File: config.mk
export PLATFORM = asap7
export DESIGN_NAME = lsq_retire_decide
export DESIGN_NICKNAME = d
export VERILOG_FILES = /design/src/rtl/lsq_retire_decide.sv
export SDC_FILE = /design/constraint.sdc
export NUM_CORES = 1
export LEC_CHECK = 0
export ABC_AREA = 1
export BUFFER_PORTS_ARGS = -buffer_cell BUFx2_ASAP7_75t_R
export CORE_MARGIN = 1.5
export CORE_UTILIZATION = 50
export CORNER = BC
export CTS_CLUSTER_SIZE = 12
export DETAILED_ROUTE_END_ITERATION = 6
export GPL_TIMING_DRIVEN = 0
export PLACE_DENSITY = 0.75
export SETUP_SLACK_MARGIN = 5.0
export SLEW_MARGIN = 40
export SYNTH_ARGS = -nofsm -noshare
export SYNTH_HDL_FRONTEND = slang
export SYNTH_SLANG_ARGS = --single-unit
File: constraint.sdc
# times in ps, capacitances in fF
create_clock -name clk -period 390 [get_ports clk]
set_input_delay 58.5 -clock clk [delete_from_list [all_inputs] [get_ports clk]]
set_output_delay 58.5 -clock clk [all_outputs]
set_load 1 [all_outputs]
File: src/rtl/lsq_retire_decide.sv
// LSQ retire decode: maps per-lane retire info onto retire slots and queues the
// decoded bundles in a small in-order FIFO that supports per-thread flush with compaction.
module lsq_retire_decide #(
    parameter int LANES = 6,
    parameter int SLOTS = 10,
    parameter int IIW   = 6,
    parameter int EXW   = 4,
    parameter int DEPTH = 2
) (
    input  logic                    clk,
    input  logic                    rst,
    input  logic                    stall,
    input  logic                    in_valid,
    output logic                    in_ready,
    input  logic [IIW-1:0]          in_ii,
    input  logic                    in_thread,
    input  logic [LANES-1:0]        in_ret_mask,
    input  logic [LANES*4-1:0]      in_slot,
    input  logic [LANES-1:0]        in_excpt,
    input  logic [LANES-1:0]        in_ldconfl,
    input  logic [LANES-1:0]        in_waitconfl,
    input  logic [LANES*EXW-1:0]    in_exbits,
    input  logic [IIW-1:0]          cntrl_ii,
    input  logic                    do_retire,
    input  logic                    except,
    input  logic                    except_thread,
    output logic                    out_valid,
    output logic [IIW-1:0]          out_ii,
    output logic                    out_thread,
    output logic [SLOTS-1:0]        out_en,
    output logic [SLOTS-1:0]        out_fine,
    output logic [SLOTS-1:0]        out_ldconfl,
    output logic [SLOTS-1:0]        out_waitconfl,
    output logic [SLOTS-1:0]        out_except,
    output logic [SLOTS*EXW-1:0]    out_exbits,
    output logic [$clog2(DEPTH+1)-1:0] count,
    output logic                    err_slot
);
    localparam int CW = $clog2(DEPTH + 1);
    localparam int PW = (DEPTH > 1) ? $clog2(DEPTH) : 1;

    typedef struct packed {
        logic [IIW-1:0]       ii;
        logic                 thread;
        logic [SLOTS-1:0]     en;
        logic [SLOTS-1:0]     fine;
        logic [SLOTS-1:0]     ldconfl;
        logic [SLOTS-1:0]     waitconfl;
        logic [SLOTS-1:0]     excpt;
        logic [SLOTS*EXW-1:0] exbits;
    } entry_t;

    logic [SLOTS-1:0]     dec_en;
    logic [SLOTS-1:0]     dec_ex;
    logic [SLOTS-1:0]     dec_ld;
    logic [SLOTS-1:0]     dec_wt;
    logic [SLOTS*EXW-1:0] dec_exbits;
    logic                 bad_any;
    entry_t               entry_in;

    entry_t               mem [DEPTH];
    entry_t               mem_compact [DEPTH];
    entry_t               head;
    logic [PW-1:0]        rd_ptr_reg;
    logic [PW-1:0]        wr_ptr_reg;
    logic [CW-1:0]        count_reg;
    logic                 err_slot_reg;

    logic                 flush_head;
    logic                 head_match;
    logic                 pop;
    logic                 push;
    int                   rd_base;
    int                   keep_n;
    int                   src_idx;
    int                   dst_idx;
    int                   wr_flush;

    // Slot-centric decode: each slot ORs in every lane that targets it.
    genvar gi;
    generate
        for (gi = 0; gi < SLOTS; gi++) begin : g_slot
            logic           s_en, s_ex, s_ld, s_wt;
            logic [EXW-1:0] s_exb;
            always_comb begin
                s_en  = 1'b0;
                s_ex  = 1'b0;
                s_ld  = 1'b0;
                s_wt  = 1'b0;
                s_exb = '0;
                for (int i = 0; i < LANES; i++) begin
                    if (in_ret_mask[i] && int'(in_slot[i*4 +: 4]) == gi) begin
                        s_en  = 1'b1;
                        s_ex  = s_ex | in_excpt[i];
                        s_ld  = s_ld | in_ldconfl[i];
                        s_wt  = s_wt | in_waitconfl[i];
                        s_exb = s_exb | in_exbits[i*EXW +: EXW];
                    end
                end
            end
            assign dec_en[gi] = s_en;
            assign dec_ex[gi] = s_ex;
            assign dec_ld[gi] = s_ld;
            assign dec_wt[gi] = s_wt;
            assign dec_exbits[gi*EXW +: EXW] = s_exb;
        end
    endgenerate

    always_comb begin
        bad_any = 1'b0;
        for (int i = 0; i < LANES; i++) begin
            if (in_ret_mask[i] && int'(in_slot[i*4 +: 4]) >= SLOTS) begin
                bad_any = 1'b1;
            end
        end
    end

    assign entry_in = {in_ii, in_thread, dec_en, dec_en & ~dec_ex & ~dec_ld & ~dec_wt,
                       dec_ld, dec_wt, dec_ex, dec_exbits};

    function automatic logic [PW-1:0] ptr_inc(input logic [PW-1:0] p);
        return (int'(p) == DEPTH - 1) ? '0 : p + 1'b1;
    endfunction

    assign head       = mem[rd_ptr_reg];
    assign out_valid  = (count_reg != '0);
    assign head_match = out_valid && (cntrl_ii == head.ii);
    assign flush_head = except & out_valid & (head.thread == except_thread);
    assign pop        = out_valid & do_retire & (cntrl_ii == head.ii) & ~flush_head;
    assign in_ready   = ~rst & ~stall & ~except & ((int'(count_reg) < DEPTH) | pop);
    assign push       = in_valid & in_ready;

    // Flush rebuild: survivors (after an optional head pop) are repacked in order
    // starting at the new read pointer. Reads come from the old array, so in-place is safe.
    always_comb begin
        mem_compact = mem;
        keep_n      = 0;
        src_idx     = 0;
        dst_idx     = 0;
        rd_base     = int'(rd_ptr_reg) + (pop ? 1 : 0);
        if (rd_base >= DEPTH) rd_base = rd_base - DEPTH;
        for (int j = 0; j < DEPTH; j++) begin
            src_idx = int'(rd_ptr_reg) + j;
            if (src_idx >= DEPTH) src_idx = src_idx - DEPTH;
            if (j < int'(count_reg) && !(j == 0 && pop) &&
                mem[PW'(src_idx)].thread != except_thread) begin
                dst_idx = rd_base + keep_n;
                if (dst_idx >= DEPTH) dst_idx = dst_idx - DEPTH;
                mem_compact[PW'(dst_idx)] = mem[PW'(src_idx)];
                keep_n = keep_n + 1;
            end
        end
        wr_flush = rd_base + keep_n;
        if (wr_flush >= DEPTH) wr_flush = wr_flush - DEPTH;
    end

    always_ff @(posedge clk) begin
        if (!rst) begin
            if (except) begin
                mem <= mem_compact;
            end else if (push) begin
                mem[wr_ptr_reg] <= entry_in;
            end
        end
    end

    always_ff @(posedge clk) begin
        if (rst) begin
            rd_ptr_reg   <= '0;
            wr_ptr_reg   <= '0;
            count_reg    <= '0;
            err_slot_reg <= 1'b0;
        end else begin
            if (push && bad_any) err_slot_reg <= 1'b1;
            if (except) begin
                rd_ptr_reg <= PW'(rd_base);
                wr_ptr_reg <= PW'(wr_flush);
                count_reg  <= CW'(keep_n);
            end else begin
                if (push) wr_ptr_reg <= ptr_inc(wr_ptr_reg);
                if (pop)  rd_ptr_reg <= ptr_inc(rd_ptr_reg);
                if (push && !pop)      count_reg <= count_reg + 1'b1;
                else if (pop && !push) count_reg <= count_reg - 1'b1;
            end
        end
    end

    assign out_ii        = out_valid ? head.ii : '1;
    assign out_thread    = out_valid & head.thread;
    assign out_en        = head.en & {SLOTS{head_match}};
    assign out_fine      = head.fine & {SLOTS{out_valid}};
    assign out_ldconfl   = head.ldconfl & {SLOTS{out_valid}};
    assign out_waitconfl = head.waitconfl & {SLOTS{out_valid}};
    assign out_except    = head.excpt & {SLOTS{out_valid}};
    assign out_exbits    = head.exbits & {(SLOTS*EXW){out_valid}};
    assign count         = count_reg;
    assign err_slot      = err_slot_reg;
endmodule

-- Word level (Yosys, flattened, before mapping)
Cells that the tools add are included.
- eq/ne operators: 58
- bitwise gates (word level): 233
- reduce and logical (&&, ||, !) cells: 89
- add/sub/neg operators: 15
- order comparisons: 24
- mux-type cells: 347
- operators with widths (cell ; number):
    $mux W97 ; 10
    $mux W194 ; 4
    $bwmux W194 ; 3
    $demux W97 S1 ; 3
    $mux W1 ; 261
    $mux W4 ; 60
    $or A4 B4 Y4 ; 50
    $or A1 B1 Y1 ; 151
    $eq A4 B4 Y1 const B ; 36
    $ge A32 B3 Y1 const B ; 3
    $and A10 B10 Y10 ; 8
    $logic_and A1 B1 Y1 ; 76
    $mux W32 ; 2
    $eq A4 B3 Y1 const B ; 12
    $and A40 B40 Y40 ; 1
    $add A32 B2 Y32 ; 1
    $add A32 B2 Y32 const B ; 1
    $add A32 B32 Y32 ; 1
    $not A10 Y10 ; 3
    $eq A4 B2 Y1 const B ; 6
    $ge A4 B4 Y1 const B ; 6
    $logic_not A4 Y1 ; 6
    $and A1 B1 Y1 ; 10
    $ge A1 B2 Y1 const B ; 5
    other kinds (23) ; 47
- flip-flop bits (word level): 199
- word-level logic and storage cells: 786
- output and inout port bits: 102
- bits of input ports: 92

-- Longest topological paths before layout
Gate-level depths: netlist of the first run.
- depth in word-level cells: 25
- depth in mapped cells: 16
- gate-level depth less buffers: 14

-- Worst setup path after synthesis of the first run
No wires, ideal clock.
- path kind: reg-to-reg
- start point: register rd_ptr_reg
- end point: register mem[191] in the netlist's numbering
- arrival time: 267.5 ps
- buffers on the path: 4
- required time: 374.8 ps
- clock period less this slack: 282.7 ps
- library setup time: 15.2 ps
- path slack: 107.3 ps
- cell stages (with the launch flop): 16
- cell sequence: DFFHQNx1 > BUFx6f > INVx4 > BUFx4f > NAND2x1 > AOI21x1 > NOR2x1 > NOR3x1 > NAND2x1 > OAI21x1 > NAND3x2 > NOR2x1 > BUFx2 > BUFx2 > NOR2x1 > AO21x1
- cells in the longest elaborated chain, start to end: 25
- elaborated cells between the ends (all ways): 50
- those cells by class: 5 x add/sub; 7 x order compare; 2 x eq/ne; 19 x mux; 10 x bitwise; 7 x reduce/logical
- RTL lines (element ; line ; source):
    from (decl) ; 64 ; logic [PW-1:0] rd_ptr_reg;
    from (signal assigned) ; 176 ; rd_ptr_reg <= PW'(rd_base);
    from (signal assigned) ; 181 ; if (pop) rd_ptr_reg <= ptr_inc(rd_ptr_reg);
    parallel branches: the longest is 25 deep, another holds $add A32 B2 Y32 ; n/a ;
    to (signal assigned) ; 160 ; mem <= mem_compact;
    to (signal, indexed assignment) ; 162 ; mem[wr_ptr_reg] <= entry_in;
    to (decl) ; 61 ; entry_t mem [DEPTH];
Parallel ways; which one is timed is not known. The select of a mux whose other input is x is not followed.
A chain may end at the register's enable or synchronous reset.

-- Worst setup path after layout of the first run
- start point: register rd_ptr_reg
- end point: output port out_except[3]
- cells in the longest elaborated chain, start to end: 5
- RTL lines (element ; line ; source):
    $not A1 Y2 (implied by the code) ; 125 ; assign head = mem[rd_ptr_reg];
    $mux W97 (implied by the code) (3 in series) ; 125 ;
    $and A10 B10 Y10 ; 194 ; assign out_except = head.excpt & {SLOTS{out_valid}};
    to (decl) ; 34 ; output logic [SLOTS-1:0] out_except,
No other way between the ends. The select of a mux whose other input is x is not followed.

==> results.sh, run 1 <==
export IMPL_run_status="complete, no violations"
export IMPL_cts_buffers=17
export IMPL_drt_iter0_markers=378
export IMPL_tightestPinTransition_ps=72.5
export IMPL_post_drt_via_cell_ratio=8.63
export IMPL_gr_usage_all_layers_pct=13.9
export IMPL_final_common_cell="AO21x1_ASAP7_75t_R"
export IMPL_number_of_buffers_on_the_longest_clock_path=2
export IMPL_proportion_of_synthesized_chip_area_in_sequential_cells_pct=30.1
export IMPL_cts_tree="done"
export IMPL_postSynthAreaPerCell_sq_um=0.118
export IMPL_swShare_pct=32.1
export IMPL_power_switching_mw=0.753
export IMPL_cts_root_buf="BUFx4_ASAP7_75t_R"
export IMPL_vdd_drop_max_uv=4580
export IMPL_m3_length_mm=2.91
export IMPL_first_pass_iters=4
export IMPL_max_cap_viol_count=0
export IMPL_htree_levels=4
export IMPL_start_util_pct=50.6
export IMPL_routedWlPerCell_microns=3.10
export IMPL_syn_nets=1730
export IMPL_critical_path_slowest_cell="DFFHQNx1_ASAP7_75t_R"
export IMPL_signal_arrival_time_at_the_worst_endpoint_ps=285
export IMPL_layout_cells_most_common_list="AO21x1_ASAP7_75t_R (293), BUFx2_ASAP7_75t_R (276), NOR2x1_ASAP7_75t_R (201), DFFHQNx1_ASAP7_75t_R (199), INVx1_ASAP7_75t_R (128)"
export IMPL_number_of_cells_produced_by_synthesis=1638
export IMPL_synth_largest_area_cell="DFFHQNx1_ASAP7_75t_R"
export IMPL_cp_max_fo=10
export IMPL_layout_min_cycle_time_ps=343
export IMPL_synth_top_cell_area_share_pct=30.1
export IMPL_die_width_microns=22.6
export IMPL_yosys_top_cells_area="DFFHQNx1_ASAP7_75t_R (30%), AO21x1_ASAP7_75t_R (13%), NOR2x1_ASAP7_75t_R (9.1%)"
export IMPL_fin_setup_tns_ps=0
export IMPL_rsz0062_at_grt="no"
export IMPL_grt_pass1_vias=14500
export IMPL_power_sequential_fraction_pct=45.1
export IMPL_max_slew_margin_pct=77.3
export IMPL_setup_worst_path_end_class="output pin"
export IMPL_worst_clock_skew_ps=5.92
export IMPL_floorplan_die_area_sq_um=512
export IMPL_routed_length_on_m2_mm=2.00
export IMPL_min_delay_path_class="input port to flip-flop"
export IMPL_power_per_cell_area_nw_per_um2=11000
export IMPL_final_antenna_net_count=0
export IMPL_synth_yosys_warnings=1
export IMPL_maxSlewViolCount=0
export IMPL_insertion_delay_ps=66
export IMPL_timing_final_crit_share_pct=88.0
export IMPL_clk_pin_slew_worst_paths_ps=15
export IMPL_power_combinational_fraction_pct=26.5
export IMPL_critPathKind="flip-flop to output pin"
export IMPL_die_h_microns=22.6
export IMPL_finalWirelength_mm=6.10
export IMPL_hold_viol_final=0
export IMPL_inserted_diodes=0
export IMPL_largest_reg_flops=194
export IMPL_final_cell_area_sq_um=214
export IMPL_placed_cell_area_sq_um=208
export IMPL_placement_io_buffers=149
export IMPL_pin_count_of_the_biggest_net_entering_global_routing=20
export IMPL_cp_slowest_stage_delay_ps=38
export IMPL_path_buf_inv=6
export IMPL_dp_hpwl_mm=4.76
export IMPL_finalSetupViolations=0
export IMPL_total_standard_cell_area_after_synthesis_sq_um=193
export IMPL_cts_repair_timing_setup_buffer_count=0
export IMPL_power_leakage_nw=140
export IMPL_grt_ovfl_total=0
export IMPL_m4_wl_microns=950
export IMPL_ys_ff_latch=199
export IMPL_count_of_unique_library_cells_instantiated_by_yosys=36
export IMPL_path_cells="BUFx6f, BUFx6f, BUFx2, BUFx2, BUFx2, AOI21x1, BUFx2"
export IMPL_global_route_wire_length_before_repair_mm=8.74
export IMPL_syn2layout_area_growth_pct=11.1
export IMPL_dp_worst_setup_slack_ps=59.6
export IMPL_intPower_mw=1.59
export IMPL_worst_endpoint_required_ps=332
export IMPL_drc_errors=0
export IMPL_vias=17000
export IMPL_row_count=72
export IMPL_drive_gt1_share_pct=25.4
export IMPL_gpl_final_weighted_congestion=0.629
export IMPL_max_freq_mhz=2920
export IMPL_cts_sinks=199
export IMPL_critical_path_top_delay_family="buffers and inverters"
export IMPL_path_common_cell="BUFx2_ASAP7_75t_R"
export IMPL_io_pin_count=194
export IMPL_share_clk_of_total_power_pct=28.4
export IMPL_final_critical_path_setup_slack_ps=47.0
export IMPL_final_nets=1899
export IMPL_critPathLaunchType="flip-flop"
export IMPL_core_region_area_sq_um=381
==> metal layers <==
| layer | track usage, % | share of wire, % | vias to the layer above |
|---|---|---|---|
| M1 | - | - | 6064 |
| M2 | 30.8 | 33 | 9038 |
| M3 | 28.1 | 48 | 1618 |
| M4 | 5.04 | 16 | 219 |
| M5 | 3.29 | 3.6 | 16 |
| M6 | 0 | 0.21 | 4 |
| M7 | 0.0991 | 0.082 | - |
==> cells by family after synthesis <==
logic type | after synthesis | synth area share [%]
AO/OA/AOI/OAI | 629 | 35.6
XOR/XNOR | 4 | 0.333
buffers and inverters | 277 | 8.89
flip-flops | 199 | 30.1
AND/OR/NAND/NOR | 529 | 25.1
==> final cells by class <==
cell class,instances,area (sq um)
fill,2111,167
tap,144,4.20
timing repair buffer,150,10.9
buffer,145,11.2
sequential,199,58.0
multi-input combinational,1162,118
inverter,132,5.90
clock inverter,12,2.08
clock buffer,20,4.16
==> through the flow <==
stage | hold slack [ps] | util (%) | cells | power (mW)
after floorplan | 41.6 | - | 1638 | 1.56
after detailed placement | 43.2 | 54.5 | 1931 | 1.71
after global placement | 42.7 | 54.5 | 1931 | 1.70
after global routing | 4.97 | 56.2 | 1964 | 2.40
final | 7.03 | 56.2 | 1964 | 2.35
after CTS | 5.19 | 56.2 | 1964 | 2.35
==> final timing paths <==
check / startpoint / to / slack (ps) / depth (start not counted)
worst max-delay path: rd_ptr_reg$_SDFFE_PP0P_ / out_except[3] / 47 / 7
worst min-delay path: in_ii[0] / mem[188]$_DFFE_PP_ / 7 / 2
worst max register to register: rd_ptr_reg$_SDFFE_PP0P_ / mem[77]$_DFFE_PP_ / 55 / 16
worst min register to register: mem[59]$_DFFE_PP_ / mem[59]$_DFFE_PP_ / 43 / 2
==> synth_stat cells (all sizes together) <==
library cell  instances
AO21                293
NAND3                 6
XOR2                  3
AOI22                43
AOI21                97
AO22                 38
OR4                  26
AND5                  5
NOR3                  5
XNOR2                 1
INV                 132
AO32                 15
NOR2                201
AOI221               16
BUF                 145
OA211                18
OAI21                71
AND2                 87
AND4                 26
OA21                 17
OR5                   7
DFFHQN              199
AND3                101
OR2                   2
NAND2                63
AOI211                4
AO211                 1
AO221                16
==> worst reg2reg max path, stage by stage (launching register included) <==
cell and delay (ps):
DFFHQNx1_ASAP7_75t_R 40, BUFx6f_ASAP7_75t_R 18, INVx4_ASAP7_75t_R 14, BUFx4f_ASAP7_75t_R 23
NAND2x1_ASAP7_75t_R 13, AOI21x1_ASAP7_75t_R 8, NOR2x1_ASAP7_75t_R 11, NOR3x1_ASAP7_75t_R 17
NAND2x1_ASAP7_75t_R 17, OAI21x1_ASAP7_75t_R 14, NAND3x2_ASAP7_75t_R 25, INVx4_ASAP7_75t_R 17
NAND2x2_ASAP7_75t_R 29, INVx3_ASAP7_75t_R 19, BUFx6f_ASAP7_75t_R 22, BUFx4f_ASAP7_75t_R 23
AO21x1_ASAP7_75t_R 24
==> what timing repair did <==
item                      4_1_cts  5_1_grt
hold endpoints to repair        1        0
hold buffers                    1        0
gates resized for setup         0        0
==> power groups by stage <==
stage | Sequential, mW | Clock, mW | Combinational, mW
5_1_grt | 1.07 | 0.684 | 0.649
3_3_place_gp | 1.08 | 0 | 0.613
3_5_place_dp | 1.09 | 0 | 0.619
6_report | 1.06 | 0.666 | 0.623
2_1_floorplan | 1.08 | 0 | 0.483
4_1_cts | 1.06 | 0.664 | 0.621
Power figures use the tool's default switching activity.
==> run 2, diff against run 1 <==
--- a/config.mk
+++ b/config.mk
@@ -13,6 +13,7 @@
 export CTS_CLUSTER_SIZE = 12
 export DETAILED_ROUTE_END_ITERATION = 6
 export GPL_TIMING_DRIVEN = 0
+export HOLD_SLACK_MARGIN = 12.0
 export PLACE_DENSITY = 0.75
 export SETUP_SLACK_MARGIN = 5.0
 export SLEW_MARGIN = 40
==> results.sh, run 2 (synthesis gave the netlist of run 1 again) <==
export IMPL_power_per_cell_area_nw_per_um2=10900
export IMPL_max_cap_viol_count=0
export IMPL_syn2layout_area_growth_pct=11.4
export IMPL_final_common_cell="AO21x1_ASAP7_75t_R"
export IMPL_post_drt_via_cell_ratio=8.62
export IMPL_htree_levels=4
export IMPL_m4_wl_microns=926
export IMPL_row_count=72
export IMPL_pin_count_of_the_biggest_net_entering_global_routing=20
export IMPL_routedWlPerCell_microns=3.09
export IMPL_critPathLaunchType="flip-flop"
export IMPL_hold_viol_final=0
export IMPL_inserted_diodes=0
export IMPL_power_leakage_nw=141
export IMPL_total_power_mw=2.35
export IMPL_cp_max_fo=10
export IMPL_drive_gt1_share_pct=25.8
export IMPL_signal_arrival_time_at_the_worst_endpoint_ps=285
export IMPL_global_route_wire_length_before_repair_mm=8.74
export IMPL_cts_root_buf="BUFx4_ASAP7_75t_R"
export IMPL_timing_final_crit_share_pct=88.2
export IMPL_final_antenna_net_count=0
export IMPL_finalWirelength_mm=6.11
export IMPL_core_region_area_sq_um=381
export IMPL_gr_usage_all_layers_pct=13.9
export IMPL_tightestPinTransition_ps=74.6
export IMPL_grt_pass1_vias=14500
export IMPL_gpl_final_weighted_congestion=0.629
export IMPL_fin_setup_tns_ps=0
export IMPL_cts_sinks=199
export IMPL_placement_io_buffers=149
export IMPL_layout_cells_most_common_list="AO21x1_ASAP7_75t_R (293), BUFx2_ASAP7_75t_R (285), NOR2x1_ASAP7_75t_R (201), DFFHQNx1_ASAP7_75t_R (199), INVx1_ASAP7_75t_R (128)"
export IMPL_rsz0062_at_grt="no"
export IMPL_m3_length_mm=2.92
export IMPL_timing_hold_worst_path_depth=4
export IMPL_vdd_drop_max_uv=4570
export IMPL_io_pin_count=194
export IMPL_start_util_pct=50.6
export IMPL_worst_endpoint_required_ps=332
export IMPL_die_h_microns=22.6
export IMPL_largest_reg_flops=194
export IMPL_max_freq_mhz=2910
export IMPL_finalSetupViolations=0
export IMPL_vias=17000
export IMPL_max_slew_margin_pct=76.7
export IMPL_layout_min_cycle_time_ps=344
export IMPL_min_delay_path_class="input port to flip-flop"
export IMPL_cts_repair_timing_setup_buffer_count=0
export IMPL_dp_worst_setup_slack_ps=59.6
export IMPL_maxSlewViolCount=0
export IMPL_final_critical_path_setup_slack_ps=46.2
export IMPL_floorplan_die_area_sq_um=512
export IMPL_routed_length_on_m2_mm=2.02
export IMPL_final_nets=1908
export IMPL_first_pass_iters=4
export IMPL_insertion_delay_ps=66
export IMPL_dp_hpwl_mm=4.76
export IMPL_grt_ovfl_total=0
export IMPL_drc_errors=0
export IMPL_cts_buffers=17
export IMPL_cts_tree="done"
export IMPL_critPathKind="flip-flop to output pin"
export IMPL_setup_worst_path_end_class="output pin"
export IMPL_clk_pin_slew_worst_paths_ps=16
export IMPL_reg2regPathDepth=16
export IMPL_die_width_microns=22.6
export IMPL_worst_clock_skew_ps=5.50
export IMPL_number_of_buffers_on_the_longest_clock_path=2
export IMPL_drt_iter0_markers=397
export IMPL_run_status="complete, no violations"
==> run 2: area by class of cell <==
type | instances | area (sq um)
multi-input cells | 1162 | 118
well taps | 144 | 4.20
plain buffers | 145 | 11.2
repair buffers | 159 | 11.6
inverters | 132 | 5.90
flip-flops and latches | 199 | 58.0
clock inverters | 12 | 2.08
fillers | 2111 | 166
clock buffers | 20 | 4.16
==> run 2: worst max-delay path, cell delays in order (launching register included) <==
cell and delay [ps]:
DFFHQNx1_ASAP7_75t_R 38, BUFx6f_ASAP7_75t_R 19, BUFx6f_ASAP7_75t_R 19, BUFx2_ASAP7_75t_R 26, BUFx2_ASAP7_75t_R 35, BUFx2_ASAP7_75t_R 37, AOI21x1_ASAP7_75t_R 18, BUFx2_ASAP7_75t_R 17
==> run 2: layer usage <==
metal  share of wire (%)  up-vias  track usage, %
M7                 0.082        -          0.0991
M6                 0.049        4               0
M5                   3.6       15            3.32
M4                    15      250            5.04
M3                    48     1624            28.2
M2                    33     9027            30.8
M1                     -     6082               -
==> run 2: final timing paths <==
path,from,endpoint,slack (ps)
max,rd_ptr_reg$_SDFFE_PP0P_,out_except[3],46
min,except,count[1]$_SDFFE_PP0P_,16
max reg2reg,rd_ptr_reg$_SDFFE_PP0P_,mem[76]$_DFFE_PP_,55
min reg2reg,mem[59]$_DFFE_PP_,mem[59]$_DFFE_PP_,43
==> run 2: repair_timing <==
| action | 4_1_cts | 5_1_grt |
|---|---|---|
| hold buffers | 10 | 0 |
| gates resized for setup | 0 | 0 |
| hold endpoints to repair | 9 | 0 |
==> run 2: power by group <==
part / internal (mW) / switching, mW
Clock: 0.330 / 0.336
Sequential: 0.966 / 0.0932
Combinational: 0.300 / 0.325
==> run 2: metrics by stage <==
| step | util (%) | hold WS, ps | cells | instance area, sq um |
|---|---|---|---|---|
| floorplan | - | 41.6 | 1638 | 193 |
| global placement | 54.5 | 42.7 | 1931 | 208 |
| detailed placement | 54.5 | 43.2 | 1931 | 208 |
| CTS | 56.4 | 15.9 | 1973 | 215 |
| global route | 56.4 | 16.0 | 1973 | 215 |
| finish | 56.4 | 16.5 | 1973 | 215 |
==> run 3, diff against run 2 <==
--- a/config.mk
+++ b/config.mk
@@ -7,7 +7,8 @@
 export LEC_CHECK = 0
 export ABC_AREA = 1
 export BUFFER_PORTS_ARGS = -buffer_cell BUFx2_ASAP7_75t_R
-export CORE_MARGIN = 1.5
+export CORE_ASPECT_RATIO = 1.5
+export CORE_MARGIN = 1.2
 export CORE_UTILIZATION = 50
 export CORNER = BC
 export CTS_CLUSTER_SIZE = 12
==> results.sh, run 3 (synthesis gave the netlist of run 1 again) <==
export IMPL_htree_levels=4
export IMPL_row_count=88
export IMPL_max_slew_margin_pct=77.2
export IMPL_core_region_area_sq_um=380
export IMPL_final_cell_area_sq_um=217
export IMPL_cts_buffers=17
export IMPL_rsz0062_at_grt="no"
export IMPL_critPathKind="flip-flop to output pin"
export IMPL_final_common_cell="AO21x1_ASAP7_75t_R"
export IMPL_global_route_wire_length_before_repair_mm=8.68
export IMPL_pin_count_of_the_biggest_net_entering_global_routing=20
export IMPL_total_power_mw=2.50
export IMPL_fill_cells=2094
export IMPL_post_drt_via_cell_ratio=8.37
export IMPL_maxSlewViolCount=0
export IMPL_cp_slowest_stage_delay_ps=38
export IMPL_fin_hold_ws_ps=17.7
export IMPL_run_status="complete, no violations"
export IMPL_post_layout_nonfiller_instances=2002
export IMPL_fin_setup_tns_ps=0
export IMPL_m4_wl_microns=771
export IMPL_signal_arrival_time_at_the_worst_endpoint_ps=280
export IMPL_clk_pin_slew_worst_paths_ps=12
export IMPL_routedWlPerCell_microns=3.01
export IMPL_gpl_final_weighted_congestion=0.648
export IMPL_m3_length_mm=3.08
export IMPL_worst_clock_skew_ps=7.95
export IMPL_power_per_cell_area_nw_per_um2=11500
export IMPL_power_leakage_nw=143
export IMPL_dp_hpwl_mm=4.69
export IMPL_gr_usage_all_layers_pct=14.4
export IMPL_largest_reg_flops=194
export IMPL_path_buf_inv=6
export IMPL_max_freq_mhz=2950
export IMPL_tightestPinTransition_ps=72.8
export IMPL_floorplan_die_area_sq_um=487
export IMPL_insertion_delay_ps=63
export IMPL_placed_cell_area_sq_um=209
export IMPL_timing_final_crit_share_pct=86.8
export IMPL_vias=16700
export IMPL_min_delay_path_class="input port to flip-flop"
export IMPL_worst_endpoint_required_ps=332
export IMPL_final_nets=1906
export IMPL_inserted_diodes=0
export IMPL_first_pass_iters=4
export IMPL_max_cap_viol_count=0
export IMPL_cts_tree="done"
export IMPL_finalWirelength_mm=6.02
export IMPL_hold_viol_final=0
export IMPL_setup_worst_path_end_class="output pin"
export IMPL_vdd_drop_max_uv=7150
export IMPL_cts_sinks=199
export IMPL_drive_gt1_share_pct=25.6
export IMPL_path_cells="BUFx6f, BUFx6f, BUFx2, BUFx2, BUFx2, AOI21x1, BUFx2"
export IMPL_syn2layout_area_growth_pct=12.8
export IMPL_die_width_microns=18.4
export IMPL_cts_root_buf="BUFx8_ASAP7_75t_R"
export IMPL_ctsResizeCount=0
export IMPL_number_of_buffers_on_the_longest_clock_path=2
export IMPL_start_util_pct=50.8
export IMPL_dpl_cell_count=1963
export IMPL_path_common_cell="BUFx2_ASAP7_75t_R"
export IMPL_drt_iter0_markers=462
export IMPL_grt_ovfl_total=0
export IMPL_die_h_microns=26.4
export IMPL_cp_max_fo=10
export IMPL_finalSetupViolations=0
export IMPL_layout_cells_most_common_list="AO21x1_ASAP7_75t_R (293), BUFx2_ASAP7_75t_R (283), NOR2x1_ASAP7_75t_R (201), DFFHQNx1_ASAP7_75t_R (199), INVx1_ASAP7_75t_R (128)"
export IMPL_critical_path_top_delay_family="buffers and inverters"
export IMPL_placement_io_buffers=149
export IMPL_critPathLaunchType="flip-flop"
export IMPL_final_antenna_net_count=0
export IMPL_final_util_pct=57.3
export IMPL_critical_path_slowest_cell="BUFx2_ASAP7_75t_R"
export IMPL_drc_errors=0
export IMPL_dp_worst_setup_slack_ps=62.4
export IMPL_final_critical_path_setup_slack_ps=51.3
export IMPL_grt_pass1_vias=14700
export IMPL_routed_length_on_m2_mm=1.89
export IMPL_io_pin_count=194
export IMPL_layout_min_cycle_time_ps=339
run 3: worst min-delay path, stage by stage:
cell and delay [ps]:
BUFx2_ASAP7_75t_R 10, BUFx2_ASAP7_75t_R 13, AOI21x1_ASAP7_75t_R 6
run 3: cell type report:
class                   instances  area [sq um]  area share [%]
multi-input cells            1162           118            54.1
repair buffers                157          11.4            5.26
well taps                     176          5.13            2.36
inverters                     132          5.90            2.72
clock buffers                  18          5.74            2.64
clock inverters                13          2.38            1.09
flip-flops and latches        199          58.0            26.7
plain buffers                 145          11.2            5.16
run 3: final timing paths:
check	start	slack [ps]	to	depth (start not counted)
max reg2reg	rd_ptr_reg$_SDFFE_PP0P_	58	mem[89]$_DFFE_PP_	16
min reg2reg	mem[62]$_DFFE_PP_	44	mem[62]$_DFFE_PP_	2
max	rd_ptr_reg$_SDFFE_PP0P_	51	out_except[1]	7
min	rst	18	wr_ptr_reg$_SDFFE_PP0P_	3
run 3: repair_timing:
action	CTS	global route
setup buffers	0	0
hold buffers	8	0
endpoints found under the hold margin	9	0
endpoints found under the setup margin	0	0
run 3: metal layers:
metal | GRT usage [%] | vias to the layer above | share of wire [%]
M4 | 3.23 | 205 | 13
M5 | 4.18 | 8 | 4.3
M3 | 31.7 | 1508 | 51
M7 | 0.228 | - | 0.18
M2 | 30.3 | 8947 | 31
M6 | 0 | 4 | 0.066
M1 | - | 6077 | -
run 3: where the power goes:
part	internal [mW]	leakage [nW]	switching, mW
clock network	0.457	7.12	0.362
logic	0.299	106	0.324
registers	0.969	29.1	0.0924
total	1.72	143	0.779
